File: src/rtl/instr_mem_responder_if.sv
// instr_mem_responder_if: fetch request/response handshake bundle (master = CPU fetch stage, slave = responder)
interface instr_mem_responder_if;
  logic        ReqValid;
  logic [15:0] ReqAddr;
  logic        ReqReady;
  logic        RespValid;
  logic [15:0] RespData;
  logic        RespErr;
  logic        RespReady;
  modport master (
    output ReqValid, ReqAddr, RespReady,
    input  ReqReady, RespValid, RespData, RespErr
  );
  modport slave (
    input  ReqValid, ReqAddr, RespReady,
    output ReqReady, RespValid, RespData, RespErr
  );
endinterface

File: src/rtl/instr_mem_responder.sv
// instr_mem_responder: multi-cycle instruction memory; ports: clock, resetn (sync active-low), bus (fetch handshake), LoadEn/LoadAddr/LoadData (program load), Busy
module instr_mem_responder #(
  parameter int          DEPTH     = 256,
  parameter int          LATENCY   = 2,
  parameter logic [15:0] HALT_WORD = 16'hFFFF
) (
  input  logic                  clock,
  input  logic                  resetn,
  instr_mem_responder_if.slave  bus,
  input  logic                  LoadEn,
  input  logic [15:0]           LoadAddr,
  input  logic [15:0]           LoadData,
  output logic                  Busy
);
  localparam int IW = DEPTH > 1 ? $clog2(DEPTH) : 1;
  typedef enum logic [1:0] {S_IDLE, S_WAIT, S_RESP} state_t;
  state_t        state, state_n;
  logic [3:0]    cnt;
  logic [15:0]   cap_addr;
  logic [15:0]   mem [DEPTH];
  logic          load_ok, cap_ok;
  logic [IW-1:0] load_idx, cap_idx;
  logic [15:0]   rd_data;
  assign load_ok  = LoadEn && !LoadAddr[0] && 32'(LoadAddr[15:1]) < 32'(DEPTH);
  assign cap_ok   = !cap_addr[0] && 32'(cap_addr[15:1]) < 32'(DEPTH);
  assign load_idx = LoadAddr[IW:1];
  assign cap_idx  = cap_addr[IW:1];
  // write-first: a same-cycle load to the captured word wins over the stored value
  assign rd_data = !cap_ok ? HALT_WORD :
                   (load_ok && load_idx == cap_idx) ? LoadData : mem[cap_idx];
  assign bus.ReqReady  = state == S_IDLE;
  assign bus.RespValid = state == S_RESP;
  assign Busy          = state != S_IDLE;
  always_comb begin
    state_n = state;
    state_n = state == S_IDLE ? (bus.ReqValid ? S_WAIT : S_IDLE) :
              state == S_WAIT ? (cnt == 4'd0 ? S_RESP : S_WAIT) :
              (bus.RespReady ? S_IDLE : S_RESP);
  end
  // memory has no reset so a loaded program survives resetn
  always_ff @(posedge clock) begin
    if (load_ok) mem[load_idx] <= LoadData;
  end
  always_ff @(posedge clock) begin
    if (!resetn) begin
      state        <= S_IDLE;
      cnt          <= 4'd0;
      cap_addr     <= 16'h0000;
      bus.RespData <= 16'h0000;
      bus.RespErr  <= 1'b0;
    end else begin
      state <= state_n;
      if (state == S_IDLE && bus.ReqValid) begin
        cap_addr <= bus.ReqAddr;
        cnt      <= 4'(LATENCY - 1);
      end
      if (state == S_WAIT) begin
        if (cnt != 4'd0) cnt <= cnt - 4'd1;
        else begin
          bus.RespData <= rd_data;
          bus.RespErr  <= !cap_ok;
        end
      end
    end
  end
endmodule

File: src/flat_wrapper.sv
// flat-port wrapper written by rule: the top's interface ports become plain ports
module instr_mem_responder_flat 
#(
  parameter int          DEPTH     = 256,
  parameter int          LATENCY   = 2,
  parameter logic [15:0] HALT_WORD = 16'hFFFF
)
  (clock, resetn, LoadEn, LoadAddr, LoadData, Busy, bus_ReqValid, bus_ReqAddr, bus_RespReady, bus_ReqReady, bus_RespValid, bus_RespData, bus_RespErr);
  instr_mem_responder_if bus_i ();
  input  logic clock;
  input  logic resetn;
  input  logic LoadEn;
  input  logic [15:0] LoadAddr;
  input  logic [15:0] LoadData;
  output logic Busy;
  input wire logic [$bits(bus_i.ReqValid)-1:0] bus_ReqValid;
  input wire logic [$bits(bus_i.ReqAddr)-1:0] bus_ReqAddr;
  input wire logic [$bits(bus_i.RespReady)-1:0] bus_RespReady;
  output wire logic [$bits(bus_i.ReqReady)-1:0] bus_ReqReady;
  output wire logic [$bits(bus_i.RespValid)-1:0] bus_RespValid;
  output wire logic [$bits(bus_i.RespData)-1:0] bus_RespData;
  output wire logic [$bits(bus_i.RespErr)-1:0] bus_RespErr;
  assign bus_i.ReqValid = bus_ReqValid;
  assign bus_i.ReqAddr = bus_ReqAddr;
  assign bus_i.RespReady = bus_RespReady;
  assign bus_ReqReady = bus_i.ReqReady;
  assign bus_RespValid = bus_i.RespValid;
  assign bus_RespData = bus_i.RespData;
  assign bus_RespErr = bus_i.RespErr;
  instr_mem_responder #(.DEPTH(DEPTH), .LATENCY(LATENCY), .HALT_WORD(HALT_WORD)) u_core (.clock(clock), .resetn(resetn), .bus(bus_i), .LoadEn(LoadEn), .LoadAddr(LoadAddr), .LoadData(LoadData), .Busy(Busy));
endmodule
File: config.mk
export PLATFORM = ihp-sg13g2
export DESIGN_NAME = instr_mem_responder_flat
export DESIGN_NICKNAME = d
export VERILOG_FILES = /design/src/rtl/instr_mem_responder_if.sv /design/src/rtl/instr_mem_responder.sv /design/src/flat_wrapper.sv
export SDC_FILE = /design/constraint.sdc
export NUM_CORES = 2
export LEC_CHECK = 0
export BUFFER_PORTS_ARGS = -buffer_cell sg13g2_buf_2
export CAP_MARGIN = 10
export CORE_ASPECT_RATIO = 2
export CORE_MARGIN = 22
export CORE_UTILIZATION = 55
export CTS_CLUSTER_SIZE = 4
export DETAILED_ROUTE_END_ITERATION = 16
export PLACE_DENSITY = 0.73
export SYNTH_ARGS = -nofsm -noshare
export SYNTH_HDL_FRONTEND = slang
export SYNTH_SLANG_ARGS = --single-unit
export TNS_END_PERCENT = 20
File: constraint.sdc
create_clock -name clock -period 2.4 [get_ports clock]
set_clock_uncertainty 0.05 [all_clocks]
set_input_delay 0.48 -clock clock [delete_from_list [all_inputs] [get_ports clock]]
set_output_delay 0.48 -clock clock [all_outputs]
set_load 0.05 [all_outputs]
==> impl_metrics.env <==
export IMPL_maxSlewViolCount=0
export IMPL_drv_fanout=15
export IMPL_grt_max_degree=17
export IMPL_p_total_mw=222
export IMPL_routed_wirelength_um=1020000
export IMPL_synth_xor_area_share=0.000325
export IMPL_synth_compound_area_share=0.0379
export IMPL_holdWs_ns=0.227
export IMPL_synth_distinct_cells=37
export IMPL_core_area_um2=648000
export IMPL_drc_errors=0
export IMPL_cp_end_kind="flip-flop"
export IMPL_clk_pin_slew_ns=0.02
export IMPL_synth_cells=13700
export IMPL_grt_pass1_wl_um=1370000
export IMPL_clockBufferDepth=5
export IMPL_cts_sinks=4143
export IMPL_ir_drop_v=0.0241
export IMPL_tightest_slew_ns=0.702
export IMPL_cellLeakagePower_nw=15600
export IMPL_first_global_vias=139000
export IMPL_rsz0062_at_grt="true"
export IMPL_finalHoldViolations=0
export IMPL_clkPwrFrac=0.533
export IMPL_setup_viol=16
export IMPL_crit_required_ns=2.84
export IMPL_yosysWarnings=1
export IMPL_htreeDepth=8
export IMPL_dp_cells=19500
export IMPL_grt_total_usage=0.176
export IMPL_place_ws_ns=-0.825
export IMPL_initialDrtViolationCount=14900
export IMPL_hp_start="u_core.mem[11][9]"
export IMPL_slew_headroom=0.720
export IMPL_rows=301
export IMPL_synth_simple_area_share=0.0435
export IMPL_drt_metal2_wl_um=505000
export IMPL_area_growth_pct=33.2
export IMPL_fin_crit_ns=2.60
export IMPL_dp_hpwl_um=765000
export IMPL_cts_buffers=1429
export IMPL_switchingPower_mw=36.7
export IMPL_cts_root_buf="buf_16"
export IMPL_ant_nets=0
export IMPL_place_area_um2=408000
export IMPL_synth_avg_cell_area_um2=26.0
export IMPL_dr_wl_metal4_um=151000
export IMPL_clk_latency_ns=0.62
export IMPL_layout_drive_gt1_share=0.163
export IMPL_syn_area_um2=357000
export IMPL_synthMuxAreaShare=0.286
export IMPL_outcome="complete, but fails checks"
export IMPL_worstSetupPathType="flip-flop to flip-flop"
export IMPL_ys_seq_elements=4143
export IMPL_max_freq_mhz=385
export IMPL_wl_metal3_um=358000
export IMPL_fin_ws_ns=-0.197
export IMPL_nets=21100
export IMPL_final_area_um2=476000
export IMPL_io_pins=73
export IMPL_vias=145000
export IMPL_power_frac_seq=0.424
export IMPL_viasPerCell=6.89
export IMPL_synth_comb_area_leader="multiplexers"
export IMPL_fin_crit_sh=1.08
export IMPL_power_internal_mw=185
export IMPL_cts_tree="built"
export IMPL_cap_violations=0
export IMPL_antenna_found_initial=37
export IMPL_fin_cells=21100
export IMPL_seq_area_frac_synth=0.568
export IMPL_avgRoutedWirePerCell_um=48.3
export IMPL_grt_ovfl_total=0
export IMPL_p_sw_frac=0.165
export IMPL_start_util=0.551
export IMPL_gp_congestion=0.631
export IMPL_firstDrtPassIters=7
export IMPL_hold_path_class="flip-flop to flip-flop"
export IMPL_synth_flop_cell="dfrbpq_1"
export IMPL_worstPathArrival_ns=3.03
export IMPL_port_buffers=72
export IMPL_startpoint_type="flip-flop"
export IMPL_worstPathMaxFanout=8
export IMPL_fp_dieH_um=1180
export IMPL_combPwrFrac=0.044
export IMPL_die_x_um=614
export IMPL_die_area_um2=727000
export IMPL_violations="max-fanout violations, negative setup slack"
export IMPL_p_per_area_nw_per_um2=466
export IMPL_n_tap_cell=0
## area by class of cell
type / instances / area (um2)
antenna: 33 / 180
clock buffer: 1441 / 65400
clock inverter: 1 / 5.44
fill: 23400 / 172000
inverter: 48 / 283
multi-input combinational: 7925 / 132000
sequential: 4143 / 203000
tie: 4143 / 30100
timing repair buffer: 3361 / 45600
## routing by layer
layer | global-route usage | vias to the layer above | part of all wire
Metal3 | 0.223 | 9142 | 0.35
Metal5 | 0.000811 | - | 0.0042
Metal4 | 0.0612 | 395 | 0.15
Metal1 | - | 65000 | -
Metal2 | 0.446 | 70800 | 0.50
## worst paths after layout
path	to	slack (ns)	cells after the start
max	u_core.bus.RespData[6]	-0.20	12
min	u_core.mem[11][9]	0.23	2
max reg2reg	u_core.bus.RespData[6]	-0.20	12
min reg2reg	u_core.mem[11][9]	0.23	2
## metrics by stage
step | utilization | setup TNS, ns
floorplan | - | 0
global placement | 0.629 | -100.99
detailed placement | 0.629 | -94.48
CTS | 0.733 | -1.73
global route | 0.734 | -3.20
finish | 0.734 | -1.56
## Yosys cell counts, types with 114 or more instances
master    number  area share
nand3_1      136      0.0035
buf_4        444       0.018
buf_1        538       0.011
nand2b_1     186      0.0047
a221oi_1     130      0.0053
o21ai_1      969       0.025
buf_8        375       0.025
nand2_1     1022       0.021
buf_2        225      0.0057
mux2_1      3648        0.19
nor2_1       326      0.0066
dfrbpq_1    4143        0.57
a21oi_1      114      0.0029
mux4_1       946        0.10
a22oi_1      143      0.0043
## power groups by stage
stage	Clock (mW)	Sequential, mW	Combinational, mW
6_report	118	93.9	9.68
5_1_grt	121	93.9	10.0
4_1_cts	118	93.9	9.28
3_5_place_dp	0	94.5	9.05
3_3_place_gp	0	94.5	9.02
2_1_floorplan	0	94.5	5.49
## cell usage in the layout (no fill, tap or decap), types with 636 or more instances in the layout
cell / n
buf_8: 645
nand2_1: 1017
buf_2: 636
buf_16: 1586
mux4_1: 946
dfrbpq_1: 4137
mux2_1: 3641
buf_1: 1397
o21ai_1: 969
tiehi: 4143
## worst max-delay path, stage by stage (launching register included)
cell	delay (ns)
dfrbpq_1	0.21
buf_8	0.12
buf_1	0.12
buf_2	0.24
buf_1	0.31
mux4_1	0.38
nand2_1	0.07
a21oi_1	0.12
o21ai_1	0.25
buf_1	0.13
nand4_1	0.23
o21ai_1	0.17
a221oi_1	0.07
## sequential cells by signal (all words and copies together), names as in the netlist, named ones only
name	cells
u_core.bus.RespErr	1
u_core.mem	4096
u_core.cnt	4
u_core.bus.RespData	16
u_core.cap_addr	16
u_core.state	2
## cells by family after synthesis
logic type / count (synthesis)
simple gates: 1946
mux: 4594
compound gates: 1377
xor+xnor: 8
buf+inv: 1663
other cells: 1
flops: 4143
## what timing repair did
item,4_1_cts,5_1_grt
endpoints found under the hold margin,80,28
gates resized for setup,150,42
setup buffers,32,6
endpoints found under the setup margin,18,19
hold buffers,51,6
pin swaps,49,32
Power figures use the tool's default switching activity.
